### config.mk
export PLATFORM = ihp-sg13g2
export DESIGN_NAME = count_seg7_scan
export DESIGN_NICKNAME = d
export VERILOG_FILES = /design/src/rtl/count_seg7_pkg.sv /design/src/rtl/count_seg7_scan_decode.sv /design/src/rtl/count_seg7_scan.sv
export SDC_FILE = /design/constraint.sdc
export NUM_CORES = 1
export LEC_CHECK = 0
export ABC_AREA = 1
export BUFFER_PORTS_ARGS = -buffer_cell sg13g2_buf_2
export CAP_MARGIN = 20
export CORE_UTILIZATION = 55
export DETAILED_ROUTE_END_ITERATION = 8
export PLACE_DENSITY = 0.83
export REMOVE_ABC_BUFFERS = 1
export SYNTH_ARGS = -nofsm -noshare
export SYNTH_HDL_FRONTEND = slang
export SYNTH_SLANG_ARGS = --single-unit
### constraint.sdc
create_clock -name clk -period 1.9 [get_ports clk]
set_clock_uncertainty 0.05 [all_clocks]
set_input_delay 0.38 -clock clk [delete_from_list [all_inputs] [get_ports clk]]
set_output_delay 0.38 -clock clk [all_outputs]
set_load 0.1 [all_outputs]
### src/rtl/count_seg7_pkg.sv
// count_seg7_pkg: shared types and constants for the two-digit scanned
// 7-segment display stage (scan state, blank pattern, digit segment table).
package count_seg7_pkg;

    typedef enum logic {
        ONES = 1'b0,
        TENS = 1'b1
    } scan_state_e;

    // All segments dark on a common-anode, active-low display.
    localparam logic [6:0] SEG_OFF = 7'h7F;

    // Active-low {g,f,e,d,c,b,a} patterns for digits 0..9; index 0 is the LSB slice.
    localparam logic [9:0][6:0] SEG_TABLE = {
        7'h10,  // 9
        7'h00,  // 8
        7'h78,  // 7
        7'h02,  // 6
        7'h12,  // 5
        7'h19,  // 4
        7'h30,  // 3
        7'h24,  // 2
        7'h79,  // 1
        7'h40   // 0
    };

endpackage

### src/rtl/count_seg7_scan_decode.sv
// seg7_decode: combinational digit-to-segment decoder, active-low outputs.
// Codes 10..15 are not decimal digits and leave the digit dark.
module seg7_decode
    import count_seg7_pkg::*;
(
    input  logic [3:0] digit_i,
    output logic [6:0] seg_o
);

    // Table lookup for decimal digits, blank otherwise.
    always_comb begin
        seg_o = SEG_OFF;
        if (digit_i <= 4'd9) begin
            seg_o = SEG_TABLE[digit_i];
        end
    end

endmodule

### src/rtl/count_seg7_scan.sv
// count_seg7_scan: samples the upstream 4-bit down counter, shows it as two
// decimal digits on a time-multiplexed common-anode display, and flags
// 0 -> 15 wrap-around with a one-cycle pulse plus a toggling tens decimal point.
// Build option: define COUNT_SEG7_SCAN_BLANK_EN to blank a leading-zero tens digit.
//
// state | meaning
// ------+-------------------------------------------------------------
// ONES  | ones digit lit (an=10); leaving it starts the tens half-frame
// TENS  | tens digit lit (an=01); leaving it is the frame boundary,
//       | where the displayed value is re-latched
module count_seg7_scan
    import count_seg7_pkg::*;
#(
    parameter int SCAN_DIV = 100000,
    parameter int DIV_W    = $clog2(SCAN_DIV)
) (
    input  logic       clk,
    input  logic       rst,
    input  logic [3:0] q,
    output logic [6:0] seg,
    output logic [1:0] an,
    output logic       dp,
    output logic       wrap
);

    logic [3:0]       q_cap_q;
    logic             wrap_q;
    logic             wrap_d;
    logic             wrap_flag_q;
    logic [DIV_W-1:0] div_cnt_q;
    logic             tick;
    scan_state_e      state_q;
    scan_state_e      state_d;
    logic             frame_end;
    logic [3:0]       disp_q;
    logic             tens_bit;
    logic [3:0]       ones_val;
    logic [3:0]       digit_sel;
    logic [6:0]       digit_seg;
    logic [6:0]       seg_d;
    logic [1:0]       an_d;
    logic             dp_d;
    logic [6:0]       seg_q;
    logic [1:0]       an_q;
    logic             dp_q;

    assign wrap_d = (q_cap_q == 4'h0) && (q == 4'hF);
    assign tick   = (div_cnt_q == DIV_W'(SCAN_DIV - 1));

    // Capture the counter, detect wrap and keep the wrap-parity flag.
    always_ff @(posedge clk) begin
        if (!rst) begin
            q_cap_q     <= 4'hF;
            wrap_q      <= 1'b0;
            wrap_flag_q <= 1'b0;
        end else begin
            q_cap_q     <= q;
            wrap_q      <= wrap_d;
            wrap_flag_q <= wrap_flag_q ^ wrap_d;
        end
    end

    // Per-digit dwell prescaler.
    always_ff @(posedge clk) begin
        if (!rst) begin
            div_cnt_q <= '0;
        end else if (tick) begin
            div_cnt_q <= '0;
        end else begin
            div_cnt_q <= div_cnt_q + DIV_W'(1);
        end
    end

    // Scan state register.
    always_ff @(posedge clk) begin
        if (!rst) begin
            state_q <= ONES;
        end else begin
            state_q <= state_d;
        end
    end

    // Scan next-state: alternate digits on every prescaler tick.
    always_comb begin
        state_d   = state_q;
        frame_end = 1'b0;
        case (state_q)
            ONES: begin
                if (tick) begin
                    state_d = TENS;
                end
            end
            TENS: begin
                if (tick) begin
                    state_d   = ONES;
                    frame_end = 1'b1;
                end
            end
            default: state_d = ONES;
        endcase
    end

    // Latch the displayed value only between frames so a frame never tears.
    always_ff @(posedge clk) begin
        if (!rst) begin
            disp_q <= 4'hF;
        end else if (frame_end) begin
            disp_q <= q_cap_q;
        end
    end

    // Split 0..15 into tens (0/1) and ones; subtraction cannot underflow.
    always_comb begin
        tens_bit = (disp_q >= 4'd10);
        ones_val = disp_q - (tens_bit ? 4'd10 : 4'd0);
        if (state_q == TENS) begin
            digit_sel = {3'b000, tens_bit};
        end else begin
            digit_sel = ones_val;
        end
    end

    seg7_decode u_decode (
        .digit_i (digit_sel),
        .seg_o   (digit_seg)
    );

    // Next values for the display drivers from the current digit.
    always_comb begin
        seg_d = digit_seg;
        an_d  = 2'b10;
        dp_d  = 1'b1;
        if (state_q == TENS) begin
            an_d = 2'b01;
            dp_d = ~wrap_flag_q;
`ifdef COUNT_SEG7_SCAN_BLANK_EN
            if (!tens_bit) begin
                seg_d = SEG_OFF;
            end
`endif
        end
    end

    // Registered display drivers; dark while in reset.
    always_ff @(posedge clk) begin
        if (!rst) begin
            seg_q <= SEG_OFF;
            an_q  <= 2'b11;
            dp_q  <= 1'b1;
        end else begin
            seg_q <= seg_d;
            an_q  <= an_d;
            dp_q  <= dp_d;
        end
    end

    assign seg  = seg_q;
    assign an   = an_q;
    assign dp   = dp_q;
    assign wrap = wrap_q;

endmodule

==> flow_summary.ini, run 1 <==
[critical_path]
end_kind = flip-flop
cp_max_fo = 4
arrival_ns = 1.52
crit_path_cell_trace = nand2_2 -> nor3_2 -> nand4_1 -> nor3_2 -> nand2_2 -> nor3_2 -> nand2_2 -> nor2_2 -> nor2_1 -> nor3_1
crit_type = reg -> reg
crit_family = simple AND/OR/NAND/NOR gates
slowest_stage = dfrbpq_1
critPathMaxStageDelay_ns = 0.21
required_ns = 1.93
cp-start-kind = flip-flop
rrSetupSlack_ns = 0.41
path_buf_inv = 0

[sta]
finalHoldViolCount = 0
fin_tns_setup_ns = 0
drv_slew = 0
slew_headroom = 0.913
setup_viol = 0
finalCritPeriodShare = 0.784
rsz0062_at_grt = false
max_freq_mhz = 671
drv_fanout = 0
worst_slew_pin_slew_ns = 0.217
period_needed_ns = 1.49

[logic_synthesis]
yosys_warnings = 1
yosys.cell_types.count = 22
synthXorXnorAreaFrac = 0.00475
synth-compound-area-share = 0.0629
syn_area_um2 = 3060
synth_simple_gate_area_frac = 0.258
synth_top_area_frac = 0.609
synth_cells = 182
synthMuxAreaShare = 0
synth.largest_area_cell = dfrbpq_1
synth_comb_area_leader = simple AND/OR/NAND/NOR gates
ys_seq_area_frac = 0.609
avgSynthCellArea_um2 = 16.8
yosys_register_bits = 38
synthTopCellsByArea = dfrbpq_1 61%, inv_1 5.5%, nor2_1 5.5%, nor3_1 4.8%, nand2_1 4.3%

[placement]
placed_cell_area_um2 = 3480
hpwlAfterDp_mm = 3.30
gp_congestion = 0.485
port_buffers = 16

[cts]
htree_levels = 3
cts_tree = done
clock_latency_ns = 0.21
cts_root_buffer = buf_4
cts_made_buffers = 9
cts-resized-gates = 0
cts_setup_buffers = 0
cts_max_path_buffers = 2
path_clk_slew_ns = 0.04
cts_sinks = 38
ctsHoldBuffers = 0

[global_routing]
grt_overflow = 0
grt_max_degree = 9
grtUsageTotal = 0.0535
antenna_found_initial = 0
grt_pass1_wl_mm = 7.25
grt_pass1_vias = 1270

[finish]
layout-drive-gt1-share = 0.150
fin_util = 0.681
n_fill_cell = 268
final_cell_mix = 38 x dfrbpq_1, 38 x tiehi, 33 x inv_1, 23 x nor2_1, 18 x nand2_1
layout.nets = 253
regArea_um2 = 1860
multiInputGateArea_um2 = 996
diodes = 0
area_growth_pct = 18.4
final_area_um2 = 3620

[power]
p_total_mw = 1.47
power_density_nw_per_um2 = 405
vdd_drop_max_v = 0.00356
leakagePower_nw = 119

[floorplan]
tap_cells = 0
die_w_um = 110
die_h_um = 110
rows = 19
core_um2 = 5310
start_util = 0.576
die_area_um2 = 12000
ios = 17

[status]
status = finished clean

[detailed_routing]
final_antenna_net_count = 0
route.detailed.drc = 0
wl_per_cell_um = 16.8
wl_metal4_um = 18
drt_iter0_drc = 55
vias = 1194
topRoutingLayerUsed = Metal4
wl_metal2_mm = 2.48
dr_wl_metal3_mm = 1.65
finalWirelength_mm = 4.16
first_pass_iters = 4
routed_via_density = 4.83

[hold_path]
min_path_type = reg -> reg

[run]
maxCapViolations = 0
registers in the layout (all words and copies together) (netlist names):
register and cells:
seg 7, div_cnt_q 17, wrap 1, dp 1, q_cap_q 4, wrap_flag_q 1, state_q 1, an 2
disp_q 4
final timing paths:
kind / to / from / depth (start not counted)
hold reg to reg: div_cnt_q[0] / div_cnt_q[0] / 1
setup reg to reg: div_cnt_q[14] / div_cnt_q[0] / 10
hold / removal: div_cnt_q[0] / div_cnt_q[0] / 1
setup / recovery: div_cnt_q[14] / div_cnt_q[0] / 10
stage by stage:
step	hold WS, ns	setup WS, ns	std cells
global route	0.266	0.175	247
floorplan	0.207	0.593	216
finish	0.246	0.410	247
global placement	0.218	0.481	236
detailed placement	0.232	0.420	236
CTS	0.245	0.409	247
worst register-to-register path: stages, from the launching register on:
cell	delay, ns
dfrbpq_1	0.21
nand2_2	0.08
nor3_2	0.13
nand4_1	0.20
nor3_2	0.18
nand2_2	0.11
nor3_2	0.13
nand2_2	0.08
nor2_2	0.06
nor2_1	0.04
nor3_1	0.09
power breakdown:
part	internal (mW)	switching [mW]
Combinational	0.0117	0.0464
Clock	0.176	0.168
Sequential	1.06	0.00414
Total	1.25	0.218
per-layer routing:
metal   vias to the layer above  GRT usage
Metal3                        8     0.0731
Metal4                        0          0
Metal2                      475      0.152
Metal1                      711          -
Metal5                        -          0
cells in the mapped netlist:
cell,instances
nor4_1,3
nand2_2,4
and2_1,2
dfrbpq_1,38
nor2_1,23
xor2_1,1
tiehi,1
nor2_2,2
a21oi_1,7
o21ai_1,10
nand3_1,7
a21o_1,3
nor2b_2,1
nand2_1,18
nor2b_1,2
nor3_2,4
nor3_1,16
buf_1,3
nand2b_2,1
inv_1,31
nand3b_1,1
nand4_1,4
logic make-up after synthesis:
group	Yosys count
AOI/OAI and AO/OA	20
xor gates and xnor gates	1
buffers and inverters	34
DFF	38
other	1
and+or+nand+nor	88
final cells by class:
cell class              instances  share of cell area
clock buffers                   9              0.0361
clock inverters                 2             0.00301
inverters                      31              0.0466
multi-input cells             109               0.275
flip-flops and latches         38               0.515
tie cells                      38              0.0762
repair buffers                 20              0.0481
(Power assumes the default switching activity.)
==> inputs of run 2 (changes only) <==
==> constraint.sdc (replaced) <==
create_clock -name clk -period 1.5 [get_ports clk]
set_clock_uncertainty 0.05 [all_clocks]
set_input_delay 0.3 -clock clk [delete_from_list [all_inputs] [get_ports clk]]
set_output_delay 0.3 -clock clk [all_outputs]
set_load 0.1 [all_outputs]
==> run 2 against run 1 <==
Sequential cell count is the same. Cell count grew 5.3%. Routed wire length grew 2.7%. Non-clock buffer count grew 13. Count of clock-buffer cells in the layout is the same. Setup slack lost 0.35 ns. Sequential share of layout area shrank 1.3 points. Die area is the same. Core utilization grew 1.9 points. Cell area grew 2.8%. Fmax grew 3.3%.
==> flow_summary.ini, run 2 (synthesized netlist as in run 1, its figures left out) <==
[status]
status = finished clean

[critical_path]
r2r-start = div_cnt_q[0]
crit_path_cell_trace = nand2_2 -> nor3_2 -> nand4_1 -> nor3_2 -> buf_1 -> buf_1 -> buf_1 -> buf_1 -> buf_1 -> buf_1 -> buf_1 -> nor3_1
cp-start-kind = flip-flop
required_ns = 1.56
r2r_cells = 12
slowest_stage = dfrbpq_2
cp_max_fo = 4
critPathMaxStageDelay_ns = 0.20
rrSetupSlack_ns = 0.06
end_kind = flip-flop
reg2reg_to = div_cnt_q[8]
crit_type = reg -> reg
path_common_cell = buf_1
arrival_ns = 1.50

[finish]
layout-drive-gt1-share = 0.154
final_cell_mix = 38 x tiehi, 36 x dfrbpq_1, 33 x inv_1, 23 x nor2_1, 18 x nand2_1
layout.nets = 266
largest-register = div_cnt_q
largest_reg_flops = 17
area_growth_pct = 21.7
diodes = 0
stdcell_count = 260
layout_commonest_cell = tiehi
n_fill_cell = 253

[floorplan]
die_area_um2 = 12000
core_um2 = 5310
rows = 19
die_h_um = 110
start_util = 0.576
die_w_um = 110
tap_cells = 0
ios = 17

[cts]
htree_levels = 3
cts_made_buffers = 9
ctsHoldBuffers = 0
path_clk_slew_ns = 0.04
cts_sinks = 38
clock_latency_ns = 0.22
cts_max_path_buffers = 2
cts_root_buffer = buf_4
cts_tree = done

[detailed_routing]
routed_via_density = 4.98
finalWirelength_mm = 4.27
vias = 1296
route.detailed.drc = 0
drt_iter0_drc = 108
first_pass_iters = 4
wl_per_cell_um = 16.4
final_antenna_net_count = 0

[power]
p_total_mw = 1.86
power_density_nw_per_um2 = 500
switching_share = 0.147
leakagePower_nw = 116
p_comb_frac = 0.040
seqPwrFrac = 0.727
power_switching_mw = 0.273
vdd_drop_max_v = 0.00636
clkPwrFrac = 0.234
cell_internal_pwr_mw = 1.58

[sta]
setup_ws_ns = 0.0573
finalHoldViolCount = 0
drv_slew = 0
drv_fanout = 0
fin_tns_setup_ns = 0
rsz0062_at_grt = true
finalCritPeriodShare = 0.962
slew_headroom = 0.913
max_freq_mhz = 693
period_needed_ns = 1.44
worst_slew_pin_slew_ns = 0.217
setup_viol = 0

[global_routing]
grt_pass1_wl_mm = 6.96
antenna_found_initial = 0
grt_max_degree = 9
grt_overflow = 0
grtUsageTotal = 0.0542
grt_pass1_vias = 1238

[hold_path]
min_path_cells = 3
min_to = q_cap_q[1]
min_from = q[1]
min_path_type = in -> reg

[placement]
gp_congestion = 0.484
hpwlAfterDp_mm = 3.13
place_ws_ns = 0.0899
dp.cells = 237
port_buffers = 16

[run]
maxCapViolations = 0
run 2: cell count changes in the layout (fill, tap and decap cells not counted):
cell | previous run | this run
dfrbpq_1 | 38 | 36
dfrbpq_2 | 0 | 2
buf_1 | 4 | 16
buf_2 | 16 | 17
run 2: worst max-delay path by stage:
stage                      start             to  slack, ns  depth (start not counted)
floorplan           div_cnt_q[0]  div_cnt_q[16]       0.19                          9
CTS                 div_cnt_q[0]  div_cnt_q[16]       0.07                          9
global placement    div_cnt_q[0]  div_cnt_q[16]       0.14                          9
detailed placement  div_cnt_q[0]  div_cnt_q[16]       0.09                          9
finish              div_cnt_q[0]   div_cnt_q[8]       0.06                         12
global route        div_cnt_q[0]   div_cnt_q[8]      -0.07                         12
run 2: per-layer routing:
| metal | global-route usage | part of all wire | wire, um |
|---|---|---|---|
| Metal5 | 0 | 0.00023 | 1 |
| Metal2 | 0.142 | 0.56 | 2380 |
| Metal4 | 0 | 0.032 | 137 |
| Metal3 | 0.0829 | 0.41 | 1750 |
run 2: metrics by stage:
stage           util  hold slack, ns  area [um^2]
5_1_grt        0.700           0.172         3720
3_5_place_dp   0.657           0.224         3490
6_report       0.700           0.196         3720
3_3_place_gp   0.657           0.219         3490
4_1_cts        0.683           0.183         3630
2_1_floorplan      -           0.207         3300
run 2: power by group through the flow:
| stage | Combinational [mW] | Clock, mW | Sequential (mW) |
|---|---|---|---|
| global placement | 0.0712 | 0 | 1.36 |
| finish | 0.0737 | 0.434 | 1.35 |
| CTS | 0.0720 | 0.452 | 1.35 |
| detailed placement | 0.0718 | 0 | 1.36 |
| floorplan | 0.0244 | 0 | 1.39 |
| global route | 0.0819 | 0.492 | 1.35 |
run 2: cell type report:
class,count,area [um^2],share of cell area
clock inverters,2,10.9,0.00293
inverters,31,169,0.0454
flip-flops and latches,38,1870,0.502
repair buffers,33,270,0.0727
clock buffers,9,131,0.0351
multi-input cells,109,996,0.268
tie cells,38,276,0.0742
run 2: what timing repair did:
action | 4_1_cts | 5_1_grt
setup endpoints to repair | 0 | 7
setup buffers | 0 | 12
resized for setup | 0 | 2
run 2: worst max-delay path, delay by kind of cell (launching register included):
kind	cells	cell delay (ns)
and+or+nand+nor	5	0.55
buffers and inverters	7	0.54
DFF	1	0.20
==> inputs of run 3 (changes only) <==
--- a/config.mk
+++ b/config.mk
@@ -8,9 +8,9 @@
 export ABC_AREA = 1
 export BUFFER_PORTS_ARGS = -buffer_cell sg13g2_buf_2
 export CAP_MARGIN = 20
-export CORE_UTILIZATION = 55
+export CORE_UTILIZATION = 60
 export DETAILED_ROUTE_END_ITERATION = 8
-export PLACE_DENSITY = 0.83
+export PLACE_DENSITY = 0.89
 export REMOVE_ABC_BUFFERS = 1
 export SYNTH_ARGS = -nofsm -noshare
 export SYNTH_HDL_FRONTEND = slang
==> constraint.sdc (replaced) <==
create_clock -name clk -period 1.7 [get_ports clk]
set_clock_uncertainty 0.05 [all_clocks]
set_input_delay 0.34 -clock clk [delete_from_list [all_inputs] [get_ports clk]]
set_output_delay 0.34 -clock clk [all_outputs]
set_load 0.1 [all_outputs]
==> run 3 against run 2 <==
Critical path depth is 3 lower. Global-route usage about the same. Largest power group unchanged. Sequential power is 12% lower. Die area decreased by 5.7%. Power shrank 12%. Largest cell class unchanged. Non-clock buffer count decreased by 13. Routed wire length shrank 11%.
==> flow_summary.ini, run 3 (synthesized netlist as in run 1, its figures left out) <==
[global_routing]
grtUsageTotal = 0.0546
antenna_found_initial = 0
grt_overflow = 0
grt_pass1_wl_mm = 6.52
grt_pass1_vias = 1257
grt_max_degree = 9

[floorplan]
tap_cells = 0
start_util = 0.632
rows = 18
die_w_um = 106
die_area_um2 = 11300
ios = 17
die_h_um = 106
core_um2 = 4830

[power]
switching_share = 0.150
leakagePower_nw = 92.2
seqPwrFrac = 0.724
power_switching_mw = 0.247
clkPwrFrac = 0.237
vdd_drop_max_v = 0.00399
cell_internal_pwr_mw = 1.40
power_density_nw_per_um2 = 454
p_comb_frac = 0.039

[critical_path]
crit_path_cell_trace = nand2_2 -> nor3_2 -> nand4_1 -> nor3_2 -> nand4_1 -> nor3_2 -> nand2_2 -> nand2b_2 -> nor2b_2
r2r-start = div_cnt_q[0]
critPathMaxStageDelay_ns = 0.21
path_common_cell = nor3_2
cp_max_fo = 4
reg2reg_to = div_cnt_q[16]
slowest_stage = dfrbpq_1
r2r_cells = 9
required_ns = 1.75
cp-start-kind = flip-flop
rrSetupSlack_ns = 0.24
arrival_ns = 1.51
startpoint = div_cnt_q[0]
crit_type = reg -> reg
endpoint = div_cnt_q[16]
end_kind = flip-flop

[placement]
dp.cells = 236
gp_congestion = 0.492
hpwlAfterDp_mm = 2.91
port_buffers = 16

[hold_path]
min_path_type = in -> reg

[detailed_routing]
wl_per_cell_um = 15.4
vias = 1201
first_pass_iters = 4
route.detailed.drc = 0
drt_iter0_drc = 31
finalWirelength_mm = 3.81
final_antenna_net_count = 0
routed_via_density = 4.86

[cts]
clock_latency_ns = 0.22
ctsHoldBuffers = 0
cts_setup_buffers = 0
cts_root_buffer = buf_4
cts-resized-gates = 0
cts_sinks = 38
htree_levels = 3
cts_tree = done
path_clk_slew_ns = 0.04
cts_made_buffers = 9
cts_max_path_buffers = 2

[sta]
drv_fanout = 0
drv_slew = 0
rsz0062_at_grt = false
worst_slew_pin_slew_ns = 0.215
period_needed_ns = 1.46
setup_viol = 0
finalCritPeriodShare = 0.860
slew_headroom = 0.914
fin_tns_setup_ns = 0
max_freq_mhz = 684
finalHoldViolCount = 0

[finish]
largest-register = div_cnt_q
layout-drive-gt1-share = 0.150
largest_reg_flops = 17
layout.nets = 253
diodes = 0
area_growth_pct = 18.4
final_cell_mix = 38 x dfrbpq_1, 38 x tiehi, 33 x inv_1, 23 x nor2_1, 18 x nand2_1
stdcell_count = 247

[status]
status = finished clean

[run]
maxCapViolations = 0
[run 3: cell count changes in the layout (fill, tap and decap cells not counted)]
cell and delta:
dfrbpq_2 -2, buf_1 -12, dfrbpq_1 +2, buf_2 -1
[run 3: routing by layer]
layer   part of all wire  wire (um)  vias up  track usage
Metal5                 0          0        -            0
Metal4             0.015         56        0            0
Metal3              0.46       1740        8       0.0903
Metal2              0.53       2010      482        0.133
Metal1                 -          -      711            -
[run 3: area by class of cell]
type	instances	area, um^2
sequential	38	1860
fill	222	1220
multi-input combinational	109	996
tie	38	276
timing repair buffer	20	174
inverter	31	169
clock buffer	9	131
clock inverter	2	10.9
[run 3: worst min-delay path by stage]
stage	start	depth (start not counted)	slack (ns)	to
finish	q[0]	3	0.24	q_cap_q[0]
global route	q[0]	3	0.23	q_cap_q[0]
CTS	q[0]	3	0.23	q_cap_q[0]
detailed placement	div_cnt_q[0]	1	0.22	div_cnt_q[0]
global placement	div_cnt_q[0]	1	0.22	div_cnt_q[0]
floorplan	wrap_flag_q	1	0.21	dp
[run 3: power by group through the flow]
stage / clock [mW] / sequential (mW) / combinational (mW)
2_1_floorplan: 0 / 1.23 / 0.0215
3_3_place_gp: 0 / 1.20 / 0.0623
3_5_place_dp: 0 / 1.20 / 0.0630
4_1_cts: 0.403 / 1.19 / 0.0632
5_1_grt: 0.443 / 1.19 / 0.0705
6_report: 0.389 / 1.19 / 0.0640
[run 3: stage by stage]
stage	hold slack, ns	area, um^2	power, mW	worst slack [ns]	utilization
detailed placement	0.224	3480	1.27	0.257	0.719
CTS	0.227	3620	1.66	0.237	0.748
finish	0.237	3620	1.64	0.238	0.748
floorplan	0.207	3300	1.25	0.393	-
global placement	0.218	3480	1.26	0.294	0.719
global route	0.226	3620	1.70	0.104	0.748
[run 3: worst max-delay path, delay by kind of cell (launching register included)]
| family | cells | cell delay (ns) |
|---|---|---|
| simple gates | 9 | 1.08 |
| flops | 1 | 0.21 |
